[config.mk]
export PLATFORM = asap7
export DESIGN_NAME = branch_predictor_param
export DESIGN_NICKNAME = d
export VERILOG_FILES = /design/src/rtl/branch_predictor_param.sv
export SDC_FILE = /design/constraint.sdc
export NUM_CORES = 1
export LEC_CHECK = 0
export BUFFER_PORTS_ARGS = -buffer_cell BUFx2_ASAP7_75t_R
export CAP_MARGIN = 20
export CORE_ASPECT_RATIO = 1.5
export CORE_UTILIZATION = 50
export CORNER = BC
export CTS_BUF_LIST = BUFx8_ASAP7_75t_R BUFx16f_ASAP7_75t_R
export DETAILED_ROUTE_END_ITERATION = 10
export PLACE_DENSITY = 0.69
export SETUP_SLACK_MARGIN = 50.0
export SYNTH_ARGS = -nofsm -noshare
export SYNTH_HDL_FRONTEND = slang
export SYNTH_SLANG_ARGS = --single-unit
[constraint.sdc]
# times in ps, capacitances in fF
create_clock -name CLK -period 320 [get_ports CLK]
set_clock_uncertainty 20 [all_clocks]
set_input_delay 16 -clock CLK [delete_from_list [all_inputs] [get_ports CLK]]
set_output_delay 16 -clock CLK [all_outputs]
set_load 1 [all_outputs]
[src/rtl/branch_predictor_param.sv]
// branch_predictor_param: direct-mapped BTB with saturating direction counters.
//   Lookup (taken/select/nxtPC) is combinational from PC; table and stats update
//   on the rising CLK edge after a br strobe, with no bypass. No backpressure.
// Ports: CLK, nRST (sync, active-low) | PC -> taken, select, nxtPC (lookup)
//        br, br_result, brPC, braddr, br_pred (resolve/update)
//        pred_cnt, mispred_cnt (saturating statistics)
// Optional feature: define BP_GSHARE_EN to XOR a global history register into
// the low index bits of both lookup and update.
module branch_predictor_param #(
  parameter int ENTRIES  = 16,
  parameter int CTR_BITS = 2,
  parameter int GHR_BITS = 4,
  parameter int STAT_W   = 16
) (
  input  logic              CLK,
  input  logic              nRST,
  input  logic [31:0]       PC,
  input  logic              br,
  input  logic              br_result,
  input  logic [31:0]       brPC,
  input  logic [31:0]       braddr,
  input  logic              br_pred,
  output logic              taken,
  output logic              select,
  output logic [31:0]       nxtPC,
  output logic [STAT_W-1:0] pred_cnt,
  output logic [STAT_W-1:0] mispred_cnt
);

  localparam int IDX   = $clog2(ENTRIES);
  localparam int TAG_W = 30 - IDX;
  localparam logic [CTR_BITS-1:0] CTR_WEAK = CTR_BITS'(1) << (CTR_BITS - 1);
  localparam logic [CTR_BITS-1:0] CTR_MAX  = '1;

  logic [ENTRIES-1:0]  valid_q;
  logic [TAG_W-1:0]    tag_q [ENTRIES];
  logic [31:0]         tgt_q [ENTRIES];
  logic [CTR_BITS-1:0] ctr_q [ENTRIES];

  logic [STAT_W-1:0]   pred_cnt_q, pred_cnt_d;
  logic [STAT_W-1:0]   mispred_cnt_q, mispred_cnt_d;

  logic [IDX-1:0]      lk_idx, up_idx;
  logic [TAG_W-1:0]    lk_tag, up_tag;
  logic                lk_hit, up_hit;
  logic [CTR_BITS-1:0] up_ctr, ctr_upd;

  // Byte-offset bits of the resolved address never affect the table.
  logic unused_bits;
  assign unused_bits = ^brPC[1:0];

  assign lk_tag = PC[31:IDX+2];
  assign up_tag = brPC[31:IDX+2];

`ifdef BP_GSHARE_EN
  logic [GHR_BITS-1:0] ghr_q, ghr_d;

  // Update uses the history as it was before this branch shifts in.
  assign lk_idx = PC[IDX+1:2]   ^ IDX'(ghr_q);
  assign up_idx = brPC[IDX+1:2] ^ IDX'(ghr_q);
  // Truncating cast drops the oldest bit; also valid when GHR_BITS == 1.
  assign ghr_d  = br ? GHR_BITS'({ghr_q, br_result}) : ghr_q;

  always_ff @(posedge CLK) begin
    if (!nRST) ghr_q <= '0;
    else       ghr_q <= ghr_d;
  end
`else
  assign lk_idx = PC[IDX+1:2];
  assign up_idx = brPC[IDX+1:2];
`endif

  // Combinational lookup
  assign lk_hit = valid_q[lk_idx] && (tag_q[lk_idx] == lk_tag);
  assign taken  = lk_hit && ctr_q[lk_idx][CTR_BITS-1];
  assign select = taken;
  assign nxtPC  = taken ? tgt_q[lk_idx] : (PC + 32'd4);

  // Update-side hit and saturating counter step
  assign up_hit = valid_q[up_idx] && (tag_q[up_idx] == up_tag);
  assign up_ctr = ctr_q[up_idx];

  always_comb begin
    ctr_upd = up_ctr;
    if (br_result) begin
      if (up_ctr != CTR_MAX) ctr_upd = up_ctr + CTR_BITS'(1);
    end else begin
      if (up_ctr != '0)      ctr_upd = up_ctr - CTR_BITS'(1);
    end
  end

  always_comb begin
    pred_cnt_d    = pred_cnt_q;
    mispred_cnt_d = mispred_cnt_q;
    if (br) begin
      if (!(&pred_cnt_q)) pred_cnt_d = pred_cnt_q + STAT_W'(1);
      if ((br_pred != br_result) && !(&mispred_cnt_q))
        mispred_cnt_d = mispred_cnt_q + STAT_W'(1);
    end
  end

  // Valid bits, counters and statistics (reset state)
  always_ff @(posedge CLK) begin
    if (!nRST) begin
      valid_q       <= '0;
      pred_cnt_q    <= '0;
      mispred_cnt_q <= '0;
      for (int i = 0; i < ENTRIES; i++) ctr_q[i] <= '0;
    end else begin
      pred_cnt_q    <= pred_cnt_d;
      mispred_cnt_q <= mispred_cnt_d;
      if (br) begin
        if (up_hit) begin
          ctr_q[up_idx] <= ctr_upd;
        end else if (br_result) begin
          valid_q[up_idx] <= 1'b1;
          ctr_q[up_idx]   <= CTR_WEAK;
        end
      end
    end
  end

  // Tags/targets carry no reset. A taken resolution writes both: on a hit
  // the tag is rewritten with its own value, on a miss it allocates.
  always_ff @(posedge CLK) begin
    if (nRST && br && br_result) begin
      tag_q[up_idx] <= up_tag;
      tgt_q[up_idx] <= braddr;
    end
  end

  assign pred_cnt    = pred_cnt_q;
  assign mispred_cnt = mispred_cnt_q;

endmodule

==> results of run 1 <==
## metal layers
metal	vias up	GRT usage	wire length (µm)	part of all wire
M1	23210	-	-	-
M2	34280	0.3472	7494	0.32
M3	4661	0.3404	11710	0.50
M4	475	0.03914	3120	0.13
M5	6	0.04254	925	0.040
M6	0	0	11	0.00047
M7	-	0	0	0
## worst max-delay path, delay by kind of cell, from the launching register on
kind            cells  cell delay (ps)
buf+inv             4               59
compound gates      4              100
flops               1               46
simple gates        5              125
## cell type report
cell class | count | area, µm²
clock inverter | 27 | 2.683
timing repair buffer | 1554 | 144.8
multi-input combinational | 4177 | 414.7
inverter | 401 | 17.79
clock buffer | 60 | 18.08
fill | 7768 | 620.1
tap | 443 | 12.92
sequential | 1008 | 293.9
timing repair inverter | 2 | 0.1895
## synthesized netlist by cell type (all sizes together)
cell and instances:
AO21 1215, NOR2 1049, DFFHQN 1008, BUF 586
INV 401, NAND2 399, OA211 369, AND2 225
AND3 115, OR3 109, OA222 88, OR4 62
AO32 51, OA21 51, OAI21 48, OR2 46
AOI211 38, AO221 36, AND4 35, OA22 33
XNOR2 23, OR5 21, AOI21 20, AO31 19
AO22 18, OAI22 17, XOR2 15, NOR3 13
OA33 12, AO222 11, NAND3 9, AOI22 8
AO33 6, AOI221 6, AO211 4, AND5 3
MAJ 2, OA31 1
## cell families (layout without fill, tap and decap cells)
group / Yosys count / in the layout / synth area share
AND/OR/NAND/NOR: 2086 / 2086 / 0.2434
buffers and inverters: 987 / 2044 / 0.08103
adder cells (fa/ha/maj): 2 / 2 / 0.0003421
XOR/XNOR: 38 / 38 / 0.007964
AO/OA/AOI/OAI: 2051 / 2051 / 0.2840
flip-flops: 1008 / 1008 / 0.3832
## worst min path at each step
stage,startpoint,endpoint,cells after the start
after global routing,brPC[27],tag_q[4][21]$_DFFE_PP_,7
after detailed placement,brPC[24],tag_q[3][18]$_DFFE_PP_,2
after CTS,brPC[12],tag_q[2][6]$_DFFE_PP_,6
final,brPC[27],tag_q[4][21]$_DFFE_PP_,7
after global placement,brPC[24],tag_q[3][18]$_DFFE_PP_,2
after floorplan,braddr[0],tgt_q[1][0]$_DFFE_PP_,1
## power by group
group | switching, W | internal [W] | total [W]
clock network | 0.00177 | 0.00165 | 0.00342
logic | 0.00181 | 0.00260 | 0.00441
registers | 0.000683 | 0.00619 | 0.00688
## stage by stage
step | hold WS [ps] | util | area [µm²] | TNS, ps
after global routing | 6.799 | 0.5934 | 905.1 | -6675
after global placement | 20.35 | 0.5577 | 850.6 | -9353
after CTS | 0.1598 | 0.5916 | 902.3 | -6320
final | 10.66 | 0.5934 | 905.1 | -6219
after detailed placement | 20.38 | 0.5577 | 850.6 | -9220
after floorplan | -0.4221 | - | 773.3 | -1244
## registers in the layout (all words and copies together) (netlist names)
signal,count
tag_q,416
mispred_cnt,16
tgt_q,512
pred_cnt,16
valid_q,16
ctr_q,32
## what timing repair did
action | in CTS | in global routing
pin swaps | 45 | 19
endpoints found under the hold margin | 1008 | 0
gates resized for setup | 78 | 29
gates cloned | 7 | 1
hold buffers | 331 | 0
setup buffers | 42 | 19
endpoints found under the setup margin | 87 | 232
==> flow_metrics.py, run 1 <==
metrics = {
    "outcome": {
        "run_status": "finished, violations left",
        "violations": "setup timing",
    },
    "yosys": {
        "post_synth_inst_count": 6172,
        "synthesis.area_per_instance_um2": 0.1243,
        "post_synth_main_area_contributors": "DFFHQNx1, AO21x1, NOR2x1",
        "syn_area_um2": 767.1,
        "yosys.area.top_type": "DFFHQNx1",
        "synth_nets": 6273,
        "synth_seq_cells": 1008,
        "synth_largest_type_area_fraction": 0.3832,
        "synthDistinctLibCells": 47,
        "ys_warn_count": 1,
        "ys_seq_area_frac": 0.3832,
    },
    "sta": {
        "timing.final.setup_violations": 82,
        "finalWorstSetupSlack_ps": -132.0,
        "slew_headroom": 0.3530,
        "max_slew.worst_pin.slew_ps": 207.0,
        "rsz0062_at_grt": "true",
        "min_period_ps": 452.0,
        "max_clock_freq_mhz": 2212,
        "fin_crit_sh": 1.413,
        "finalHoldViolations": 0,
        "drv_slew": 0,
    },
    "layout": {
        "share_of_post_route_cells_with_drive_strength_above_1": 0.3615,
        "areaGrowthSynthToFinish_pct": 17.99,
        "most_frequent_cells_in_the_layout": "AO21x1, NOR2x1, DFFHQNx1",
        "final_standard_cell_count_with_taps_included_and_fillers_excluded": 7672,
        "most_common_cell_after_layout_fill_and_taps_aside": "AO21x1",
        "antenna-diode-count": 0,
        "layout.nets": 7293,
    },
    "setup_path": {
        "setup.worst_path.class": "register to output port",
        "setup.worst_path.start_class": "register",
        "cpMostUsedCell": "OR4x1",
        "timing.critical_path.to_type": "output port",
        "crit_start": "tag_q[2][9]$_DFFE_PP_",
        "worstPathCellList": "NAND2x2 > OA211x2 > OR4x1 > AO32x1 > AO22x1 > OR4x1 > OR4x2 > OR3x2 > BUFx6f > BUFx12f > INVx8 > OA21x2 > BUFx3",
        "worstRegToRegCells": 14,
        "crit_slowest_cell": "DFFHQNx1",
        "regToRegStartpoint": "tag_q[15][18]$_DFFE_PP_",
        "r2r_setup_slack_ps": -56,
        "crit-reg2reg-capture": "ctr_q[2][0]$_SDFFCE_PN0P_",
        "worst-endpoint-required_ps": 284,
        "critPathMaxFanout": 6,
        "critical_path_arrival_ps": 416,
        "timing.critical_path.slowest_cell_delay_ps": 46,
        "worst_setup_path_endpoint": "nxtPC[30]",
    },
    "power_and_ir_drop": {
        "max-vdd-ir-drop_mv": 6.825,
        "totalPowerFinal_w": 0.01471,
        "p_leak_nw": 582.1,
        "power.density_cell_area_nw_per_um2": 16250,
    },
    "floorplanning": {
        "ioPinCount": 167,
        "fp.coreArea_um2": 1525,
        "dieArea_um2": 1698,
        "die_height_um": 49.97,
        "initial_utilization": 0.5029,
        "fp.dieW_um": 33.98,
        "row_count": 177,
    },
    "placement": {
        "placement.io_buffers": 164,
        "final_weighted_congestion_of_routability_driven_global_placement": 0.6585,
        "placed_cells_incl_taps": 7185,
        "post-place-ws_ps": -98.04,
        "hpwlAfterDp_um": 16360,
    },
    "cts": {
        "cts.path.max_buffers": 3,
        "htree_num_levels": 2,
        "clk_transition_reported_paths_ps": 17,
        "clkLatencyLatePin_ps": 76,
        "clock_sinks": 1008,
        "cts_tree": "built",
        "root_buffer": "BUFx16f",
        "tritoncts.num_buffers": 48,
    },
    "global_route": {
        "grt_overflow": 0,
        "grt_max_degree": 69,
        "grt_pass1_vias": 54950,
        "grt_usage": 0.1585,
        "grt_first_pass_wirelength_um": 33130,
    },
    "routing": {
        "wire_per_inst_um": 3.032,
        "first_iter_violations": 1632,
        "detail_route.wirelength_um": 23260,
        "routed_via_density": 8.164,
        "firstDrtPassIters": 4,
        "detail-route-antenna-nets": 0,
        "drc": 0,
        "num_vias": 62630,
    },
    "worst_hold_path": {
        "hp-class": "primary input to register",
    },
    "job": {
        "timing.max_cap.violations": 0,
    },
}
(Power assumes the default switching activity.)
==> inputs of run 2 (changes only) <==
--- a/config.mk
+++ b/config.mk
@@ -12,7 +12,7 @@
 export CORNER = BC
 export CTS_BUF_LIST = BUFx8_ASAP7_75t_R BUFx16f_ASAP7_75t_R
 export DETAILED_ROUTE_END_ITERATION = 10
-export PLACE_DENSITY = 0.69
+export PLACE_DENSITY = 0.66
 export SETUP_SLACK_MARGIN = 50.0
 export SYNTH_ARGS = -nofsm -noshare
 export SYNTH_HDL_FRONTEND = slang
==> constraint.sdc (replaced) <==
# times in ps, capacitances in fF
create_clock -name CLK -period 480 [get_ports CLK]
set_clock_uncertainty 20 [all_clocks]
set_input_delay 24 -clock CLK [delete_from_list [all_inputs] [get_ports CLK]]
set_output_delay 24 -clock CLK [all_outputs]
set_load 1 [all_outputs]
==> flow_metrics.py, run 2 (same netlist as run 1, synthesis figures left out) <==
metrics = {
    "setup_path": {
        "regToRegStartpoint": "tag_q[1][24]$_DFFE_PP_",
        "setup.worst_path.class": "primary input to output port",
        "timing.critical_path.slowest_cell_delay_ps": 39,
        "critical_path_arrival_ps": 415,
        "crit-reg2reg-capture": "ctr_q[8][1]$_SDFFCE_PN0P_",
        "crit_start": "PC[2]",
        "critPathMaxFanout": 20,
        "timing.critical_path.to_type": "output port",
        "r2r_setup_slack_ps": 100,
        "worstRegToRegCells": 12,
        "setup.worst_path.start_class": "primary input",
        "worst-endpoint-required_ps": 436,
        "worst_setup_path_endpoint": "nxtPC[13]",
        "worstPathCellList": "BUFx3 > INVx3 > BUFx6f > BUFx6f > OA211x2 > OA33x2 > AOI22x1 > OAI21x1 > OR5x1 > OR4x1 > OR3x2 > BUFx2 > OR3x1 > OA21x2 > BUFx2",
        "crit_slowest_cell": "OR3x2",
    },
    "placement": {
        "hpwlAfterDp_um": 13930,
        "post-place-ws_ps": -0.9666,
        "placed_cells_incl_taps": 6422,
        "placement.io_buffers": 164,
        "final_weighted_congestion_of_routability_driven_global_placement": 0.6287,
    },
    "cts": {
        "clock_sinks": 1008,
        "clkLatencyLatePin_ps": 73,
        "cts.path.max_buffers": 3,
        "root_buffer": "BUFx16f",
        "htree_num_levels": 2,
        "clk_transition_reported_paths_ps": 16,
        "tritoncts.num_buffers": 49,
        "cts_tree": "built",
    },
    "sta": {
        "drv_slew": 0,
        "fin_crit_sh": 0.9568,
        "min_period_ps": 459.3,
        "rsz0062_at_grt": "true",
        "finalWorstSetupSlack_ps": 20.71,
        "slew_headroom": 0.3444,
        "finalHoldViolations": 0,
        "timing.final.setup_violations": 0,
        "max_clock_freq_mhz": 2177,
        "max_slew.worst_pin.slew_ps": 209.8,
    },
    "power_and_ir_drop": {
        "comb_power_share": 0.258,
        "power_switching_w": 0.002718,
        "power.internal_w": 0.006643,
        "max-vdd-ir-drop_mv": 5.511,
        "clkPwrFrac": 0.246,
        "power.density_cell_area_nw_per_um2": 11310,
        "share_seq_of_total_power": 0.496,
        "power.share.switching": 0.2903,
        "p_leak_nw": 505.8,
    },
    "routing": {
        "first_iter_violations": 1638,
        "firstDrtPassIters": 6,
        "wire_per_inst_um": 3.200,
        "drc": 0,
        "detail-route-antenna-nets": 0,
        "routed_via_density": 8.558,
        "num_vias": 59060,
        "detail_route.wirelength_um": 22090,
    },
    "floorplanning": {
        "row_count": 177,
        "ioPinCount": 167,
        "fp.dieW_um": 33.98,
        "fp.coreArea_um2": 1525,
        "initial_utilization": 0.5029,
        "die_height_um": 49.97,
        "dieArea_um2": 1698,
    },
    "layout": {
        "final.fill_count": 8122,
        "multi_input_comb_area_um2": 413.5,
        "reg_top3": "tgt_q: 512 flops, tag_q: 416 flops, ctr_q: 32 flops",
        "most_common_cell_after_layout_fill_and_taps_aside": "AO21x1",
        "most_frequent_cells_in_the_layout": "AO21x1, NOR2x1, DFFHQNx1",
        "areaGrowthSynthToFinish_pct": 7.890,
        "max_flop_register": "tgt_q",
        "share_of_post_route_cells_with_drive_strength_above_1": 0.2802,
        "regArea_um2": 293.9,
        "layout.nets": 6524,
        "largest_reg_flops": 512,
        "antenna-diode-count": 0,
        "final_standard_cell_count_with_taps_included_and_fillers_excluded": 6902,
    },
    "worst_hold_path": {
        "hp-class": "primary input to register",
    },
    "global_route": {
        "grt_usage": 0.1494,
        "grt_first_pass_wirelength_um": 31300,
        "grt_overflow": 0,
        "grt_max_degree": 65,
        "grt_pass1_vias": 50610,
    },
    "outcome": {
        "run_status": "complete, no violations",
    },
    "job": {
        "timing.max_cap.violations": 0,
    },
}
-- run 2: cell types whose count changed in the layout (fill, tap and decap cells not counted), moves of 7 or more --
cell and delta:
BUFx2 +11, BUFx3 -631, BUFx6f -159, NOR2x1 +13
NOR2x2 -12, OR3x1 +7, OR3x2 -7
-- run 2: what timing repair did --
item	4_1_cts	5_1_grt
endpoints found under the hold margin	976	0
gates resized for setup	43	40
gates cloned	5	5
hold buffers	323	0
setup buffers	28	32
endpoints found under the setup margin	34	34
pin swaps	14	26
-- run 2: layout make-up --
type / instances / share of cell area
clock inverters: 28 / 0.002889
multi-input cells: 4178 / 0.4997
repair buffers: 784 / 0.08259
inverters: 401 / 0.02158
repair inverters: 1 / 0.0001409
clock buffers: 59 / 0.02234
flip-flops and latches: 1008 / 0.3552
well taps: 443 / 0.01561
-- run 2: power groups by stage --
stage,registers [W],logic [W],clock network (W)
after floorplan,0.00470,0.00200,0
after global placement,0.00475,0.00222,0
after detailed placement,0.00475,0.00223,0
after CTS,0.00465,0.00236,0.00230
after global routing,0.00467,0.00251,0.00238
final,0.00465,0.00242,0.00230
-- run 2: worst min path at each step --
stage | start | to | slack (ps) | cells past startpoint
floorplan | braddr[29] | tgt_q[7][29]$_DFFE_PP_ | 8 | 1
finish | braddr[31] | tgt_q[1][31]$_DFFE_PP_ | 12 | 6
CTS | braddr[10] | tgt_q[11][10]$_DFFE_PP_ | 0.08 | 6
detailed placement | tgt_q[4][13]$_DFFE_PP_ | tgt_q[4][13]$_DFFE_PP_ | 24 | 2
global route | braddr[16] | tgt_q[3][16]$_DFFE_PP_ | 8 | 6
global placement | tgt_q[4][13]$_DFFE_PP_ | tgt_q[4][13]$_DFFE_PP_ | 24 | 2
-- run 2: metrics by stage --
stage               setup TNS, ps  power (W)  hold slack (ps)    util  cell area, µm²
CTS                             0   0.009313          0.08413  0.5392           822.4
finish                          0   0.009361            12.00  0.5426           827.6
detailed placement         -5.526   0.006985            24.42  0.5072           773.6
global route                    0   0.009561            7.619  0.5426           827.6
global placement          -0.5020   0.006968            24.22  0.5072           773.6
floorplan                       0   0.006702            7.580       -           767.1
-- run 2: metal layers --
metal,vias to the layer above,wire length (µm),part of all wire,GRT usage
M1,21670,-,-,-
M2,32890,7659,0.35,0.3371
M3,4118,11260,0.51,0.3267
M4,374,2519,0.11,0.02987
M5,8,627,0.028,0.02818
M6,0,18,0.00082,0.0004357
M7,-,0,0,0
-- run 2: critical path, delay by kind of cell --
kind,cells,cell delay [ps]
compound gates,5,115
buf+inv,6,114
simple gates,4,123
==> inputs of run 3 (changes only) <==
--- a/config.mk
+++ b/config.mk
@@ -12,7 +12,7 @@
 export CORNER = BC
 export CTS_BUF_LIST = BUFx8_ASAP7_75t_R BUFx16f_ASAP7_75t_R
 export DETAILED_ROUTE_END_ITERATION = 10
-export PLACE_DENSITY = 0.66
+export PLACE_DENSITY = 0.71
 export SETUP_SLACK_MARGIN = 50.0
 export SYNTH_ARGS = -nofsm -noshare
 export SYNTH_HDL_FRONTEND = slang
==> flow_metrics.py, run 3 (same netlist as run 1, synthesis figures left out) <==
metrics = {
    "sta": {
        "max_clock_freq_mhz": 2151,
        "min_period_ps": 464.9,
        "finalWorstSetupSlack_ps": 15.06,
        "drv_slew": 0,
        "fin_crit_sh": 0.9686,
        "timing.final.setup_violations": 0,
        "slew_headroom": 0.4215,
        "max_slew.worst_pin.slew_ps": 185.1,
        "fin_tns_setup_ps": 0,
        "finalHoldWorstSlack_ps": 6.830,
        "finalHoldViolations": 0,
        "rsz0062_at_grt": "true",
    },
    "placement": {
        "final_weighted_congestion_of_routability_driven_global_placement": 0.6130,
        "hpwlAfterDp_um": 13630,
        "post-place-ws_ps": 14.39,
        "placement.io_buffers": 164,
    },
    "setup_path": {
        "crit_slowest_cell": "OR3x2",
        "timing.critical_path.to_type": "output port",
        "regToRegStartpoint": "tag_q[8][25]$_DFFE_PP_",
        "cp.buffers_inverters": 5,
        "timing.critical_path.slowest_cell_delay_ps": 36,
        "critical_path_arrival_ps": 421,
        "setup.worst_path.class": "primary input to output port",
        "worstPathCellList": "BUFx10 > INVx11 > BUFx12f > OA211x2 > OR3x1 > AO22x1 > XOR2x2 > OR5x1 > OR4x1 > OR3x2 > BUFx2 > OR3x1 > OA21x2 > BUFx2",
        "crit_start": "PC[3]",
        "setup.worst_path.start_class": "primary input",
        "path_delay_family": "simple AND/OR/NAND/NOR gates",
        "critPathMaxFanout": 43,
        "worst-endpoint-required_ps": 436,
    },
    "cts": {
        "clock_sinks": 1008,
        "cts.path.max_buffers": 3,
        "clkLatencyLatePin_ps": 74,
        "htree_num_levels": 2,
        "root_buffer": "BUFx16f",
        "clk_transition_reported_paths_ps": 16,
        "cts_tree": "built",
        "tritoncts.num_buffers": 49,
    },
    "layout": {
        "most_common_cell_after_layout_fill_and_taps_aside": "AO21x1",
        "areaGrowthSynthToFinish_pct": 7.403,
        "regArea_um2": 293.9,
        "share_of_post_route_cells_with_drive_strength_above_1": 0.2759,
        "final.fill_count": 7655,
        "most_frequent_cells_in_the_layout": "AO21x1, NOR2x1, DFFHQNx1",
        "largest_reg_flops": 512,
        "max_flop_register": "tgt_q",
        "layout.nets": 6485,
        "antenna-diode-count": 0,
        "reg_top3": "tgt_q: 512 flops, tag_q: 416 flops, ctr_q: 32 flops",
        "multi_input_comb_area_um2": 413.0,
    },
    "power_and_ir_drop": {
        "totalPowerFinal_w": 0.009396,
        "max-vdd-ir-drop_mv": 5.195,
        "power.density_cell_area_nw_per_um2": 11400,
        "p_leak_nw": 502.5,
    },
    "routing": {
        "num_vias": 58170,
        "detail-route-antenna-nets": 0,
        "detail_route.wirelength_um": 21370,
        "routedLengthm2_um": 7137,
        "m4RoutedLength_um": 2741,
        "drc": 0,
        "firstDrtPassIters": 4,
        "routed-wl-m3_um": 10760,
        "wire_per_inst_um": 3.112,
        "routed_via_density": 8.471,
        "first_iter_violations": 1518,
    },
    "floorplanning": {
        "row_count": 177,
        "dieArea_um2": 1698,
        "ioPinCount": 167,
        "fp.dieW_um": 33.98,
        "initial_utilization": 0.5029,
        "fp.coreArea_um2": 1525,
        "die_height_um": 49.97,
    },
    "job": {
        "timing.max_cap.violations": 0,
    },
    "global_route": {
        "grt_overflow": 0,
        "grt_pass1_vias": 50670,
        "grt_first_pass_wirelength_um": 30490,
        "grt_max_degree": 59,
        "grt_usage": 0.1451,
    },
    "outcome": {
        "run_status": "complete, no violations",
    },
    "worst_hold_path": {
        "hp-class": "primary input to register",
        "hold_start": "braddr[28]",
    },
}
-- run 3: changes by cell type in the layout (fill, tap and decap cells not counted), sizes merged --
cell and change:
BUF -32, INV -3, NOR2 -1
-- run 3: what timing repair did --
item	CTS	global route
cloned	1	3
endpoints found under the setup margin	34	34
pin swaps	8	18
setup buffers	16	30
resized for setup	29	29
hold buffers	315	0
hold endpoints to repair	976	0
-- run 3: path summary, 6_finish.rpt --
path	slack [ps]	depth (start not counted)	end
min reg2reg	25	2	tgt_q[4][29]$_DFFE_PP_
max reg2reg	106	12	ctr_q[15][1]$_SDFFCE_PN0P_
max	15	14	nxtPC[19]
min	7	6	tgt_q[6][28]$_DFFE_PP_
-- run 3: layout make-up --
type	count	area share
multi-input cells	4177	0.5013
flip-flops and latches	1008	0.3568
clock buffers	64	0.02403
repair buffers	747	0.07780
well taps	443	0.01568
clock inverters	26	0.002778
inverters	401	0.02159
-- run 3: where the power goes --
group / total (W) / leakage [nW] / internal (W) / switching, W
clock network: 0.00237 / 21.3 / 0.00120 / 0.00117
logic: 0.00238 / 336 / 0.00137 / 0.00101
registers: 0.00465 / 145 / 0.00413 / 0.000518
-- run 3: worst register-to-register path, stage by stage, from the launching register on --
cell and delay [ps]:
DFFHQNx1 42, BUFx3 17, NOR2x1 9, AO21x1 17, AO32x1 26, OA211x2 24, OR5x1 32, OR4x1 32
OR5x1 44, OA21x2 25, BUFx6f 23, OA211x2 41, AO21x1 16
-- run 3: metal layers --
| metal | track usage | share of wire | vias up |
|---|---|---|---|
| M1 | - | - | 21600 |
| M2 | 0.3225 | 0.33 | 31910 |
| M3 | 0.3160 | 0.50 | 4267 |
| M4 | 0.03244 | 0.13 | 389 |
| M5 | 0.03097 | 0.034 | 2 |
| M6 | 0 | 0.000047 | 0 |
| M7 | 0.00009744 | 0 | - |
-- run 3: metrics by stage --
stage                     utilization  cell area, µm²  cells
after global routing           0.5402           823.9   6866
after floorplan                     -           767.1   6172
after detailed placement       0.5065           772.5   6411
final                          0.5402           823.9   6866
after CTS                      0.5376           819.9   6833
after global placement         0.5065           772.5   6411
